[src/rtl/rv32i_id_hazard_stage.sv]
// RV32I decode stage: operand forwarding, branch/jump resolution, load-use stall,
// post-jump squash and sticky halt, with a registered bundle toward execute.
module rv32i_id_hazard_stage #(
  parameter int unsigned XLEN         = 32,
  parameter int unsigned NFWD         = 3,
  parameter int unsigned SQUASH_SLOTS = 1
) (
  input  logic              clk,
  input  logic              reset,
  input  logic [31:0]       iw_in,
  input  logic [XLEN-1:0]   pc_in,
  input  logic              in_valid,
  input  logic [XLEN-1:0]   rs1_data_in,
  input  logic [XLEN-1:0]   rs2_data_in,
  input  logic [NFWD-1:0]   fwd_en,
  input  logic [5*NFWD-1:0] fwd_reg,
  input  logic [XLEN*NFWD-1:0] fwd_data,
  input  logic              ex_is_load,
  input  logic [4:0]        ex_rd,
  output logic [4:0]        rs1_reg,
  output logic [4:0]        rs2_reg,
  output logic              stall_out,
  output logic [31:0]       iw_out,
  output logic [XLEN-1:0]   pc_out,
  output logic [XLEN-1:0]   rs1_data_out,
  output logic [XLEN-1:0]   rs2_data_out,
  output logic [4:0]        wb_reg,
  output logic              wb_en_out,
  output logic              w_en_out,
  output logic              mem_rd_out,
  output logic              valid_out,
  output logic              jump_en_out,
  output logic [XLEN-1:0]   jump_addr,
  output logic              halted
);

  localparam logic [31:0] NopIw    = 32'h0000_0013;
  localparam logic [6:0]  OpReg    = 7'b0110011;
  localparam logic [6:0]  OpImm    = 7'b0010011;
  localparam logic [6:0]  OpLoad   = 7'b0000011;
  localparam logic [6:0]  OpStore  = 7'b0100011;
  localparam logic [6:0]  OpLui    = 7'b0110111;
  localparam logic [6:0]  OpAuipc  = 7'b0010111;
  localparam logic [6:0]  OpJal    = 7'b1101111;
  localparam logic [6:0]  OpJalr   = 7'b1100111;
  localparam logic [6:0]  OpBranch = 7'b1100011;
  localparam logic [6:0]  OpSystem = 7'b1110011;

  logic [6:0] opcode;
  logic [2:0] funct3;
  logic [4:0] rd_field;

  assign opcode   = iw_in[6:0];
  assign funct3   = iw_in[14:12];
  assign rd_field = iw_in[11:7];
  assign rs1_reg  = iw_in[19:15];
  assign rs2_reg  = iw_in[24:20];

  // Operand resolution: scan from oldest to youngest so the lowest index wins.
  logic [XLEN-1:0] rs1_val, rs2_val;

  always_comb begin
    rs1_val = rs1_data_in;
    rs2_val = rs2_data_in;
    for (int i = int'(NFWD) - 1; i >= 0; i--) begin
      if (fwd_en[i] && fwd_reg[5*i +: 5] == rs1_reg) rs1_val = fwd_data[XLEN*i +: XLEN];
      if (fwd_en[i] && fwd_reg[5*i +: 5] == rs2_reg) rs2_val = fwd_data[XLEN*i +: XLEN];
    end
    if (rs1_reg == 5'd0) rs1_val = '0;
    if (rs2_reg == 5'd0) rs2_val = '0;
  end

  // Decode of control flags and register usage.
  logic dec_wb_en, dec_w_en, dec_mem_rd, use_rs1, use_rs2, is_system;

  always_comb begin
    dec_wb_en  = 1'b0;
    dec_w_en   = 1'b0;
    dec_mem_rd = 1'b0;
    case (opcode)
      OpReg, OpImm, OpLui, OpAuipc, OpJal, OpJalr: dec_wb_en = 1'b1;
      OpLoad: begin
        dec_wb_en  = 1'b1;
        dec_mem_rd = 1'b1;
      end
      OpStore: dec_w_en = 1'b1;
      default: ;
    endcase
  end

  assign use_rs1   = !(opcode == OpLui || opcode == OpAuipc || opcode == OpJal);
  assign use_rs2   = (opcode == OpReg) || (opcode == OpStore) || (opcode == OpBranch);
  assign is_system = (opcode == OpSystem);

  // Branch and jump resolution.
  logic [XLEN-1:0] imm_i, imm_b, imm_j, jalr_sum;
  logic            br_taken, jump_cond;
  logic [XLEN-1:0] target;

  assign imm_i    = {{(XLEN-12){iw_in[31]}}, iw_in[31:20]};
  assign imm_b    = {{(XLEN-13){iw_in[31]}}, iw_in[31], iw_in[7], iw_in[30:25], iw_in[11:8], 1'b0};
  assign imm_j    = {{(XLEN-21){iw_in[31]}}, iw_in[31], iw_in[19:12], iw_in[20], iw_in[30:21],
                     1'b0};
  assign jalr_sum = rs1_val + imm_i;

  always_comb begin
    case (funct3)
      3'b000:  br_taken = (rs1_val == rs2_val);
      3'b001:  br_taken = (rs1_val != rs2_val);
      3'b100:  br_taken = ($signed(rs1_val) < $signed(rs2_val));
      3'b101:  br_taken = ($signed(rs1_val) >= $signed(rs2_val));
      3'b110:  br_taken = (rs1_val < rs2_val);
      3'b111:  br_taken = (rs1_val >= rs2_val);
      default: br_taken = 1'b0;
    endcase
  end

  always_comb begin
    jump_cond = 1'b0;
    target    = '0;
    case (opcode)
      OpJal: begin
        jump_cond = 1'b1;
        target    = pc_in + imm_j;
      end
      OpJalr: begin
        jump_cond = 1'b1;
        target    = {jalr_sum[XLEN-1:1], 1'b0};
      end
      OpBranch: begin
        jump_cond = br_taken;
        target    = pc_in + imm_b;
      end
      default: ;
    endcase
  end

  // Hazard, squash and redirect.
  logic [1:0] sq_q, sq_d;
  logic       halted_q, halted_d;
  logic       load_use, sq_active;

  assign load_use = in_valid && ex_is_load && (ex_rd != 5'd0) &&
                    ((use_rs1 && ex_rd == rs1_reg) || (use_rs2 && ex_rd == rs2_reg));
  assign sq_active   = (sq_q != 2'd0);
  assign stall_out   = halted_q || load_use;
  assign jump_en_out = in_valid && !stall_out && !sq_active && !halted_q && jump_cond;
  assign jump_addr   = jump_en_out ? target : '0;
  assign halted      = halted_q;

  // Next-state bundle; defaults describe a bubble.
  logic [31:0]     iw_d;
  logic [XLEN-1:0] pc_d, rs1_d, rs2_d;
  logic [4:0]      wb_reg_d;
  logic            wb_en_d, w_en_d, mem_rd_d, valid_d;

  always_comb begin
    iw_d     = NopIw;
    pc_d     = '0;
    rs1_d    = '0;
    rs2_d    = '0;
    wb_reg_d = 5'd0;
    wb_en_d  = 1'b0;
    w_en_d   = 1'b0;
    mem_rd_d = 1'b0;
    valid_d  = 1'b0;
    sq_d     = sq_q;
    halted_d = halted_q;
    if (halted_q || load_use || !in_valid) begin
      // bubble
    end else if (sq_active) begin
      sq_d = sq_q - 2'd1;
    end else if (is_system) begin
      halted_d = 1'b1;
    end else begin
      iw_d     = iw_in;
      pc_d     = pc_in;
      rs1_d    = rs1_val;
      rs2_d    = rs2_val;
      wb_reg_d = rd_field;
      wb_en_d  = dec_wb_en;
      w_en_d   = dec_w_en;
      mem_rd_d = dec_mem_rd;
      valid_d  = 1'b1;
      if (jump_en_out) sq_d = 2'(SQUASH_SLOTS);
    end
  end

  always_ff @(posedge clk) begin
    if (reset) begin
      iw_out       <= NopIw;
      pc_out       <= '0;
      rs1_data_out <= '0;
      rs2_data_out <= '0;
      wb_reg       <= 5'd0;
      wb_en_out    <= 1'b0;
      w_en_out     <= 1'b0;
      mem_rd_out   <= 1'b0;
      valid_out    <= 1'b0;
      sq_q         <= 2'd0;
      halted_q     <= 1'b0;
    end else begin
      iw_out       <= iw_d;
      pc_out       <= pc_d;
      rs1_data_out <= rs1_d;
      rs2_data_out <= rs2_d;
      wb_reg       <= wb_reg_d;
      wb_en_out    <= wb_en_d;
      w_en_out     <= w_en_d;
      mem_rd_out   <= mem_rd_d;
      valid_out    <= valid_d;
      sq_q         <= sq_d;
      halted_q     <= halted_d;
    end
  end

endmodule

[config.mk]
export PLATFORM = asap7
export DESIGN_NAME = rv32i_id_hazard_stage
export DESIGN_NICKNAME = d
export VERILOG_FILES = /design/src/rtl/rv32i_id_hazard_stage.sv
export SDC_FILE = /design/constraint.sdc
export NUM_CORES = 1
export LEC_CHECK = 0
export BUFFER_PORTS_ARGS = -buffer_cell BUFx4_ASAP7_75t_R
export CAP_MARGIN = 0
export CORE_ASPECT_RATIO = 2
export CORE_MARGIN = 1.5
export CORE_UTILIZATION = 60
export CORNER = WC
export DETAILED_ROUTE_END_ITERATION = 8
export PLACE_DENSITY = 0.91
export SETUP_SLACK_MARGIN = 10.0
export SLEW_MARGIN = 25
export SYNTH_ARGS = -nofsm -noshare
export SYNTH_HDL_FRONTEND = slang
export SYNTH_SLANG_ARGS = --single-unit
export TNS_END_PERCENT = 30
[constraint.sdc]
# times in ps, capacitances in fF
create_clock -name clk -period 6170 [get_ports clk]
set_input_delay 1542.5 -clock clk [delete_from_list [all_inputs] [get_ports clk]]
set_output_delay 1542.5 -clock clk [all_outputs]
set_load 3 [all_outputs]
### Yosys cells after proc, flatten, opt, wreduce, memory -nomap -nowiden

Cells that the tools add are included.

* register bits: 140
* input port bits: 251
* output and inout port bits: 182
* word-level logic and storage cells: 105

* $add $sub $neg: 4
* order comparisons: 4
* eq/ne operators: 26
* multiplexer cells: 19
* bitwise gates (word level): 2
* reductions and logical operators: 39

Operators with widths (number)
* $mux 32: 9
* $add 32x32->32: 3
* $pmux 32 s3: 1
* $ge 32x32->1: 2
* $lt 32x32->1: 2
* $eq 5x5->1: 8
* $eq 32x32->1: 1
* $ne 32x32->1: 1
* $eq 7x7->1 const B: 4
* $eq 7x6->1 const B: 3
* $logic_and 1x1->1: 15
* $eq 7x5->1 const B: 2
* $eq 3x3->1 const B: 4
* $logic_not 5->1: 2
* $eq 7x2->1 const B: 1
* $logic_or 1x1->1: 7
* $reduce_or 7->1: 1
* $mux 2: 3
* $pmux 1 s6: 1
* $reduce_and 3->1: 2
* $logic_not 1->1: 5
* $reduce_bool 5->1: 1
* $mux 1: 4
* $reduce_bool 2->1: 2
* other kinds (9): 10

### Logic depth before layout (Yosys ltp)

Gate-level depths: netlist of run 1.

* depth after elaboration: 16
* gate-level depth with buffers: 25
* mapped depth without buffers: 22

### Worst setup path after synthesis of run 1

OpenSTA, ideal clock, no wires.

* path type: input -> output
* start: input port iw_in[17]
* end: output port jump_addr[27]
* arrival time: 2673.0 ps
* required time: 4627.5 ps
* path slack: 1954.5 ps
* stages on the path: 25
* buffers on the path: 3
* path through: BUFx6f XOR2x2 AO221x1 OR3x1 BUFx3 BUFx2 AO221x1 OA211x2 OAI21x1 INVx1 FAx1 FAx1 AND2x2 OA211x2 AO21x1 AO211x2 AO31x2 AO211x2 AO221x1 OA21x2 AO21x1 AOI211x1 XNOR2x2 AO32x1 AND2x2

* cells in the longest elaborated chain, start to end: 11
* elaborated cells between the ends (all ways): 33
* those cells by class: add/sub (2); order compare (4); eq/ne (6); mux (8); reduce/logical (13)

RTL lines
* from (decl): line 10 `input logic [31:0] iw_in,`
* $eq 5x5->1: line 66 `if (fwd_en[i] && fwd_reg[5*i +: 5] == rs1_reg) rs1_val = fwd_data[XLEN*i +: XLEN];`
* $logic_and 1x1->1: line 66
* $mux 32 (3 in series): line 66
* $mux 32 (*): line 69 `if (rs1_reg == 5'd0) rs1_val = '0;`
* via rs1_val[1]: line 60 `logic [XLEN-1:0] rs1_val, rs2_val;`
* $ge 32x32->1 (tied with other cells): line 113 `3'b111: br_taken = (rs1_val >= rs2_val);`
* $pmux 1 s6: line 107 `case (funct3)`
* $pmux 1 s2: line 121 `case (opcode)`
* $logic_and 1x1->1: line 147 `assign jump_en_out = in_valid && !stall_out && !sq_active && !halted_q && jump_cond;`
* $mux 32 (*): line 148 `assign jump_addr = jump_en_out ? target : '0;`
* to (decl): line 33 `output logic [XLEN-1:0] jump_addr,`

The timed path passes the listed nets; every way through them passes the cells marked *.

### Worst setup path after layout of run 1

Ends and elaborated chain as after synthesis.

==> results of run 1 <==
-- through the flow --
stage	setup slack, ps	area, um2
after global routing	1787	267
after floorplan	1954	215
final	1817	267
after CTS	1825	264
after global placement	1847	255
after detailed placement	1826	255
-- cell usage after synthesis (6+ instances only) --
library cell	count	area, um2
AO211x2	10	2.33
OR2x2	66	5.77
OA211x2	40	4.67
DFFHQNx1	135	39.4
AO31x2	43	10.0
BUFx3	9	0.787
AOI21x1	12	1.40
AND5x1	13	1.52
OR4x1	25	2.55
AND2x2	259	22.7
AO21x1	76	6.65
AO221x1	72	10.5
OR3x1	45	3.94
OA21x2	56	5.72
INVx1	199	8.70
AND4x1	58	5.92
AO22x1	6	0.787
AO32x1	33	3.85
BUFx2	134	9.77
NOR2x1	47	4.11
OA31x2	21	4.59
NAND2x1	57	4.99
MAJx2	39	5.12
OAI21x1	20	2.33
OAI22x1	10	1.46
XNOR2x2	88	14.1
AND3x1	87	7.61
OR5x1	9	1.05
XOR2x2	65	10.4
NAND3x1	12	1.92
NOR3x1	7	1.12
AOI211x1	24	4.20
-- area by class of cell --
class,count,area [um2],share of cell area [%]
Clock buffer,20,6.15,2.31
Tap cell,196,5.72,2.14
Sequential cell,135,39.4,14.8
Inverter,199,8.76,3.29
Timing Repair Buffer,464,48.2,18.1
Clock inverter,12,2.87,1.08
Multi-Input combinational cell,1324,156,58.4
-- state kept, by name, summed over array words and instances, names as in the netlist --
signal and count:
sq_q 2, rs1_data_out 32, valid_out 1, rs2_data_out 32, halted 1, wb_en_out 1, iw_out 32, w_en_out 1
mem_rd_out 1, pc_out 32
-- layer usage --
layer | GRT usage, % | vias up | part of all wire [%]
M1 | - | 7020 | -
M6 | 0 | 2 | 0.031
M5 | 5.44 | 4 | 5.0
M4 | 6.62 | 269 | 13
M3 | 34.9 | 1543 | 53
M2 | 27.8 | 9869 | 29
M7 | 0 | - | 0.031
-- kinds of logic after synthesis --
kind of cell    after synthesis
xor+xnor                    153
buf+inv                     347
fa+ha+maj                    41
flops                       135
compound gates              444
simple gates                686
-- worst max path at each step --
| stage | startpoint | endpoint | depth (start not counted) |
|---|---|---|---|
| 2_1_floorplan | iw_in[17] | jump_addr[27] | 25 |
| 3_3_place_gp | iw_in[17] | jump_addr[27] | 25 |
| 3_5_place_dp | iw_in[17] | jump_addr[27] | 25 |
| 4_1_cts | iw_in[17] | jump_addr[27] | 25 |
| 5_1_grt | iw_in[17] | jump_addr[27] | 25 |
| 6_report | iw_in[17] | jump_addr[27] | 25 |
-- worst register-to-register path, delay by kind of cell, from the launching register on --
kind	cells	stage delay, ps
flops	1	74
buf+inv	7	312
simple gates	5	258
-- power groups by stage --
| stage | registers [W] | clock network, W | logic [W] |
|---|---|---|---|
| after floorplan | 0.0000227 | 0 | 0.0000267 |
| after global placement | 0.0000228 | 0 | 0.0000355 |
| after detailed placement | 0.0000228 | 0 | 0.0000359 |
| after CTS | 0.0000222 | 0.0000294 | 0.0000360 |
| after global routing | 0.0000222 | 0.0000302 | 0.0000376 |
| final | 0.0000222 | 0.0000293 | 0.0000366 |
==> flow_summary.json, run 1 <==
{
  "syn-cell-area_um2": 215,
  "synthSimpleGateAreaFrac_pct": 29.5,
  "syn2layout_area_growth_pct": 24.1,
  "hold_violations": 0,
  "ys.warnings.count": 1,
  "slew_viol_final": 0,
  "async_flop_share_pct": 0,
  "power_density_nw_per_um2": 331,
  "setup_tns_ps": 0,
  "synth-compound-area-share_pct": 29.0,
  "swShare_pct": 30.7,
  "grt_pass1_vias": 17200,
  "cts_buffer_depth": 2,
  "intPower_w": 0.0000575,
  "fill_cells": 1711,
  "n_antenna_cell": 0,
  "grt_pass1_wl_um": 9540,
  "synth_comb_area_leader": "simple AND/OR/NAND/NOR gates",
  "gp_congestion": 0.621,
  "clkPwrFrac_pct": 33.3,
  "sequentialPowerShare_pct": 25.1,
  "drt.antenna.violating_nets": 0,
  "synth_fa_ha_area_share_pct": 2.57,
  "drive_gt1_share_pct": 55.6,
  "max-slew-margin-rel_pct": 22.6,
  "cts_sinks": 135,
  "worstMarginPinSlew_ps": 248,
  "dpl.cell_count": 2304,
  "fp.dieH_um": 29.8,
  "clockRootBuffer": "BUFx8",
  "r2r-end": "pc_out[22]",
  "crit_type": "input port to output pin",
  "netlist_instances": 1806,
  "synth.yosys.seq_area_share_pct": 18.3,
  "finalCritPeriodShare_pct": 70.5,
  "final_cell_count_no_fill": 2350,
  "grtUsageTotal_pct": 15.5,
  "power_leakage_nw": 3610,
  "drt-wirelength-per-cell_um": 2.79,
  "insertion_delay_ps": 115,
  "die_w_um": 16.4,
  "r2r-start": "halted",
  "slowest_stage": "FAx1",
  "crit_fanout": 32,
  "avgViaCountPerCell": 7.96,
  "reg2reg_depth": 12,
  "hold_ws_ps": 103,
  "avgSynthCellArea_um2": 0.119,
  "hpwl_um": 5460,
  "vdd_drop_max_mv": 0.221,
  "first_pass_iters": 4,
  "status": "complete, no violations",
  "critical_path.top_delay_family": "compound AO/OA/AOI/OAI gates",
  "cts_tree": "built",
  "cp.required_ps": 4628,
  "wl_m2_um": 1890,
  "nets": 2394,
  "min_path_type": "register to register",
  "die_area_um2": 487,
  "whs_path_depth": 2,
  "syn_nets": 2059,
  "drc": 0,
  "io_buffers": 432,
  "wl_m4_um": 877,
  "hold_end": "sq_q[1]",
  "utilization_pct": 75.5,
  "ctsResizeCount": 0,
  "power_w": 0.0000881,
  "hp-start": "sq_q[1]",
  "path_clk_slew_ps": 21,
  "ios": 433,
  "timing.final.crit_period_ps": 4353,
  "dominantRegCellSynth": "DFFHQNx1",
  "comb_power_share_pct": 41.6,
  "cts_setup_buffers": 0,
  "wl_m3_um": 3450,
  "drt-total-wl_um": 6550,
  "crit_path_start_kind": "input port",
  "max-cap-violations": 0,
  "r2r_setup_slack_ps": 5499,
  "ctsHoldBuffers": 0,
  "path_buf_inv": 4,
  "cts_made_buffers": 17,
  "start_util_pct": 60.9,
  "mostFrequentLayoutCell": "BUFx4",
  "critical-path-max-stage-delay_ps": 81,
  "synth_cell_type_count": 42,
  "finalClockSkew_ps": 10.5,
  "drt_iter0_drc": 461,
  "vias": 18700,
  "arrival_ps": 2810,
  "setup_viol": 0,
  "synth-xor-area-share_pct": 11.4,
  "synth-seq-cells": 135,
  "final_cell_mix": "432 x BUFx4, 259 x AND2x2, 197 x INVx1",
  "grt-ovfl-total": 0,
  "num_rows": 98,
  "htree_levels": 4,
  "critPathCaptureType": "output pin",
  "p_switching_w": 0.0000270,
  "grt_max_degree": 79,
  "fmax_mhz": 230,
  "rsz0062_at_grt": "false",
  "coreArea_um2": 353,
  "cpMostUsedCell": "AO221x1"
}
No activity file was read; power rests on OpenSTA's default activity.
==> run 2: changes to the inputs <==
ABC_AREA = 1   (was default)
CORE_UTILIZATION = 56   (was 60)
PLACE_DENSITY = 0.85   (was 0.91)
clock period = 4420 ps   (was 6170 ps; I/O delays follow)
==> flow_summary.json, run 2 <==
{
  "start_util_pct": 57.0,
  "fp.dieH_um": 31.7,
  "drt_iter0_drc": 315,
  "min_path_type": "register to register",
  "fmax_mhz": 287,
  "drive_gt1_share_pct": 40.4,
  "netlist_instances": 2161,
  "power_leakage_nw": 3870,
  "synth_top_area_cell": "DFFHQNx1",
  "vdd_drop_max_mv": 0.355,
  "critPathLaunch": "iw_in[17]",
  "yosysMostFrequentCell": "INVx1",
  "fill_cells": 2179,
  "final_cell_mix": "432 x BUFx4, 405 x INVx1, 254 x AND2x2",
  "intPower_w": 0.0000860,
  "avgViaCountPerCell": 6.79,
  "wl_m3_um": 3400,
  "max-cap-violations": 0,
  "hpwl_um": 5660,
  "synth-seq-cells": 135,
  "max-slew-margin-rel_pct": 26.8,
  "nets": 2797,
  "sequentialPowerShare_pct": 23.2,
  "p_switching_w": 0.0000430,
  "netlist_top_cells_count": "405 x INVx1, 254 x AND2x2, 240 x OAI21x1, 218 x NAND2x1, 170 x AOI21x1",
  "power_density_nw_per_um2": 465,
  "cp.required_ps": 3315,
  "mostFrequentLayoutCell": "BUFx4",
  "synth.yosys.seq_area_share_pct": 17.0,
  "clkPwrFrac_pct": 34.4,
  "path_clk_slew_ps": 20,
  "htree_levels": 4,
  "coreArea_um2": 406,
  "synthTopCellsByArea": "DFFHQNx1 17%, OAI21x1 12%, AND2x2 9.6%",
  "ctsResizeCount": 0,
  "syn-cell-area_um2": 231,
  "vias": 18800,
  "setup_tns_ps": 0,
  "grt_pass1_wl_um": 9570,
  "grt-ovfl-total": 0,
  "highest_layer": "M5",
  "utilization_pct": 70.4,
  "crit_path_start_kind": "input port",
  "cts_setup_buffers": 0,
  "cts_sinks": 135,
  "crit_type": "input port to output pin",
  "crit_fanout": 31,
  "async_flop_share_pct": 0,
  "synth-xor-area-share_pct": 11.4,
  "comb_power_share_pct": 42.5,
  "worstMarginPinSlew_ps": 234,
  "netlist.area_leader.share_pct": 17.0,
  "drt-total-wl_um": 6430,
  "ctsHoldBuffers": 0,
  "io_buffers": 432,
  "slew_viol_final": 0,
  "die_w_um": 17.4,
  "synth_comb_area_leader": "simple AND/OR/NAND/NOR gates",
  "first_pass_iters": 4,
  "dominantRegCellSynth": "DFFHQNx1",
  "grtUsageTotal_pct": 13.8,
  "synthSimpleGateAreaFrac_pct": 32.0,
  "num_rows": 105,
  "avgSynthCellArea_um2": 0.107,
  "drc": 0,
  "insertion_delay_ps": 114,
  "cts_made_buffers": 17,
  "synth_fa_ha_area_share_pct": 0.631,
  "wl_m4_um": 721,
  "timing.final.crit_period_ps": 3478,
  "arrival_ps": 2373,
  "ios": 433,
  "drt.antenna.violating_nets": 0,
  "synth_cell_type_count": 44,
  "setup_viol": 0,
  "grt_pass1_vias": 18000,
  "finalClockSkew_ps": 8.65,
  "rsz0062_at_grt": "false",
  "cts_tree": "built",
  "n_antenna_cell": 0,
  "hp-start": "sq_q[0]",
  "die_area_um2": 551,
  "ys.warnings.count": 1,
  "critPathCaptureType": "output pin",
  "synth-compound-area-share_pct": 27.1,
  "swShare_pct": 32.4,
  "syn2layout_area_growth_pct": 23.6,
  "status": "complete, no violations",
  "grt_max_degree": 66,
  "clockRootBuffer": "BUFx8",
  "gp_congestion": 0.642,
  "cts_buffer_depth": 2,
  "r2r-start": "halted",
  "wl_m2_um": 1910,
  "finalCritPeriodShare_pct": 78.7,
  "hold_violations": 0,
  "syn_nets": 2414,
  "drt-wirelength-per-cell_um": 2.33
}
## run 2: final cells by class
| type | count | area, um2 | area share [%] |
|---|---|---|---|
| inverters | 410 | 18.1 | 6.32 |
| clock buffers | 25 | 7.89 | 2.76 |
| clock inverters | 7 | 0.904 | 0.316 |
| multi-input cells | 1509 | 164 | 57.5 |
| well taps | 210 | 6.12 | 2.14 |
| flip-flops and latches | 135 | 39.4 | 13.8 |
| repair buffers | 471 | 49.1 | 17.2 |
## run 2: cell families after synthesis
kind of cell,Yosys count
xor+xnor,164
compound gates,562
flops,135
fa+ha+maj,10
buf+inv,517
simple gates,773
## run 2: metal layers
layer | track usage [%] | vias up
M7 | 0 | -
M6 | 0 | 0
M5 | 5.59 | 0
M4 | 5.54 | 293
M3 | 31.2 | 1207
M2 | 24.4 | 9809
M1 | - | 7476
## run 2: metrics by stage
stage          worst slack [ps]  area [um2]  instances   power, W  hold WS [ps]
5_1_grt                     908         286       2767   0.000136           113
3_5_place_dp                933         275       2723  0.0000876           108
2_1_floorplan              1398         231       2161  0.0000740          96.3
3_3_place_gp                960         274       2719  0.0000868           106
6_report                    942         286       2767   0.000133           109
4_1_cts                     932         283       2755   0.000133           109
## run 2: power groups by stage
stage	sequential [W]	combinational [W]	clock [W]
finish	0.0000308	0.0000564	0.0000457
global route	0.0000308	0.0000585	0.0000470
CTS	0.0000308	0.0000561	0.0000459
detailed placement	0.0000316	0.0000560	0
global placement	0.0000316	0.0000552	0
floorplan	0.0000315	0.0000424	0
## run 2: path summary, 6_finish.rpt
check | endpoint | slack (ps) | cells after the start
max reg2reg | rs1_data_out[0] | 3788 | 10
max | jump_addr[20] | 942 | 27
min | sq_q[0] | 109 | 2
min reg2reg | sq_q[0] | 109 | 2
## run 2: critical path: stages
cell     delay, ps
BUFx4           41
XNOR2x2         61
NAND3x1         28
NOR2x1          34
BUFx4f          45
BUFx6f          35
BUFx2           91
INVx4          104
AOI21x1         39
AOI21x1         63
XNOR2x2         78
NAND2x1         20
NOR2x1          28
NAND2x1         37
NOR2x1          32
OAI21x1         19
AOI21x1         25
AND2x2          36
NOR3x1          24
OAI21x1         63
NAND2x2         73
BUFx2           74
BUFx6f          50
BUFx6f          41
INVx3           13
AND2x2          29
BUFx4           42
==> run 3: changes to the inputs <==
ABC_AREA = 0   (was 1)
CORE_UTILIZATION = 50   (was 56)
PLACE_DENSITY = 0.82   (was 0.85)
clock period = 3140 ps   (was 4420 ps; I/O delays follow)
==> flow_summary.json, run 3 (synthesis gave the netlist of run 1 again) <==
{
  "status": "complete, no violations",
  "ctsResizeCount": 0,
  "ctsHoldBuffers": 0,
  "critPathCaptureType": "output pin",
  "final_cell_mix": "432 x BUFx4, 259 x AND2x2, 197 x INVx1",
  "placed_cell_area_um2": 256,
  "sequentialPowerShare_pct": 25.3,
  "power_density_nw_per_um2": 641,
  "swShare_pct": 31.4,
  "wl_m2_um": 2020,
  "drc": 0,
  "cp.required_ps": 2355,
  "max-slew-margin-rel_pct": 23.9,
  "rsz0062_at_grt": "false",
  "grt-ovfl-total": 0,
  "die_w_um": 17.7,
  "insertion_delay_ps": 117,
  "cts_setup_buffers": 0,
  "path_clk_slew_ps": 20,
  "setup_tns_ps": 0,
  "first_pass_iters": 4,
  "critical-path-max-stage-delay_ps": 79,
  "crit_type": "input port to output pin",
  "start_util_pct": 50.3,
  "wl_m3_um": 3380,
  "clockRootBuffer": "BUFx8",
  "ios": 433,
  "fill_cells": 2286,
  "die_area_um2": 571,
  "gp_congestion": 0.628,
  "comb_power_share_pct": 40.3,
  "finalClockSkew_ps": 8.81,
  "fmax_mhz": 354,
  "avgViaCountPerCell": 7.72,
  "slew_viol_final": 0,
  "coreArea_um2": 427,
  "max-cap-violations": 0,
  "hold_violations": 0,
  "vias": 18200,
  "design_area_um2": 266,
  "worstMarginPinSlew_ps": 243,
  "crit_fanout": 32,
  "fp.dieH_um": 32.3,
  "drt-total-wl_um": 6550,
  "wl_m4_um": 790,
  "n_antenna_cell": 0,
  "timing.final.crit_period_ps": 2822,
  "crit_path_start_kind": "input port",
  "grt_max_degree": 78,
  "min_path_type": "register to register",
  "intPower_w": 0.000114,
  "grt_pass1_wl_um": 9540,
  "cts_tree": "built",
  "fin_ws_ps": 318,
  "nets": 2386,
  "cpMostUsedCell": "AO221x1",
  "drt_iter0_drc": 435,
  "io_buffers": 432,
  "cts_buffer_depth": 2,
  "cts_made_buffers": 17,
  "drive_gt1_share_pct": 55.4,
  "p_switching_w": 0.0000537,
  "num_rows": 108,
  "finalCritPeriodShare_pct": 89.9,
  "drt.antenna.violating_nets": 0,
  "vdd_drop_max_mv": 0.490,
  "drt-wirelength-per-cell_um": 2.77,
  "pre_cts_ws_ps": 323,
  "hpwl_um": 5550,
  "setup_viol": 0,
  "htree_levels": 4,
  "mostFrequentLayoutCell": "BUFx4",
  "power_leakage_nw": 3570,
  "syn2layout_area_growth_pct": 24.0,
  "grtUsageTotal_pct": 13.4,
  "slowest_stage": "BUFx2",
  "arrival_ps": 2037,
  "cts_sinks": 135,
  "grt_pass1_vias": 17300,
  "clkPwrFrac_pct": 34.4
}
## run 3: power by group through the flow
stage                     clock network [W]  logic (W)  registers (W)
final                             0.0000588  0.0000687      0.0000432
after global routing              0.0000611  0.0000709      0.0000432
after CTS                         0.0000594  0.0000682      0.0000432
after detailed placement                  0  0.0000681      0.0000444
after global placement                    0  0.0000673      0.0000444
after floorplan                           0  0.0000503      0.0000443
## run 3: worst max-delay path: cells and delay by family
family	cells	cell delay [ps]
buffers and inverters	4	204
and+or+nand+nor	3	137
adders and majority gates	2	153
xor gates and xnor gates	2	109
AOI/OAI and AO/OA	14	639
## run 3: path summary, 6_finish.rpt
| path | startpoint | to | slack (ps) | cells past startpoint |
|---|---|---|---|---|
| hold reg to reg | sq_q[1] | sq_q[1] | 98 | 2 |
| hold / removal | sq_q[1] | sq_q[1] | 98 | 2 |
| setup / recovery | iw_in[17] | jump_addr[27] | 318 | 25 |
| setup reg to reg | halted | rs1_data_out[25] | 2471 | 9 |
## run 3: through the flow
stage | std cells | hold WS, ps | power (W) | util, %
floorplan | 1806 | 91.8 | 0.0000946 | -
detailed placement | 2327 | 96.2 | 0.000113 | 60.0
CTS | 2359 | 97.7 | 0.000171 | 62.2
global route | 2362 | 102 | 0.000175 | 62.4
global placement | 2325 | 97.8 | 0.000112 | 59.9
finish | 2362 | 98.2 | 0.000171 | 62.4
## run 3: cell type report
class	count	area [um2]	area share, %
multi-input combinational	1324	156	58.4
timing repair buffer	456	46.9	17.6
sequential	135	39.4	14.8
inverter	199	8.76	3.29
tap	216	6.30	2.37
clock buffer	19	6.18	2.32
clock inverter	13	3.30	1.24
## run 3: per-layer routing
metal	global-route usage, %	share of wire [%]	up-vias
M6	0.0447	0.031	2
M4	5.86	12	260
M1	-	-	7004
M2	23.9	31	9622
M5	5.02	5.4	4
M7	0.147	0.12	-
M3	29.8	52	1335
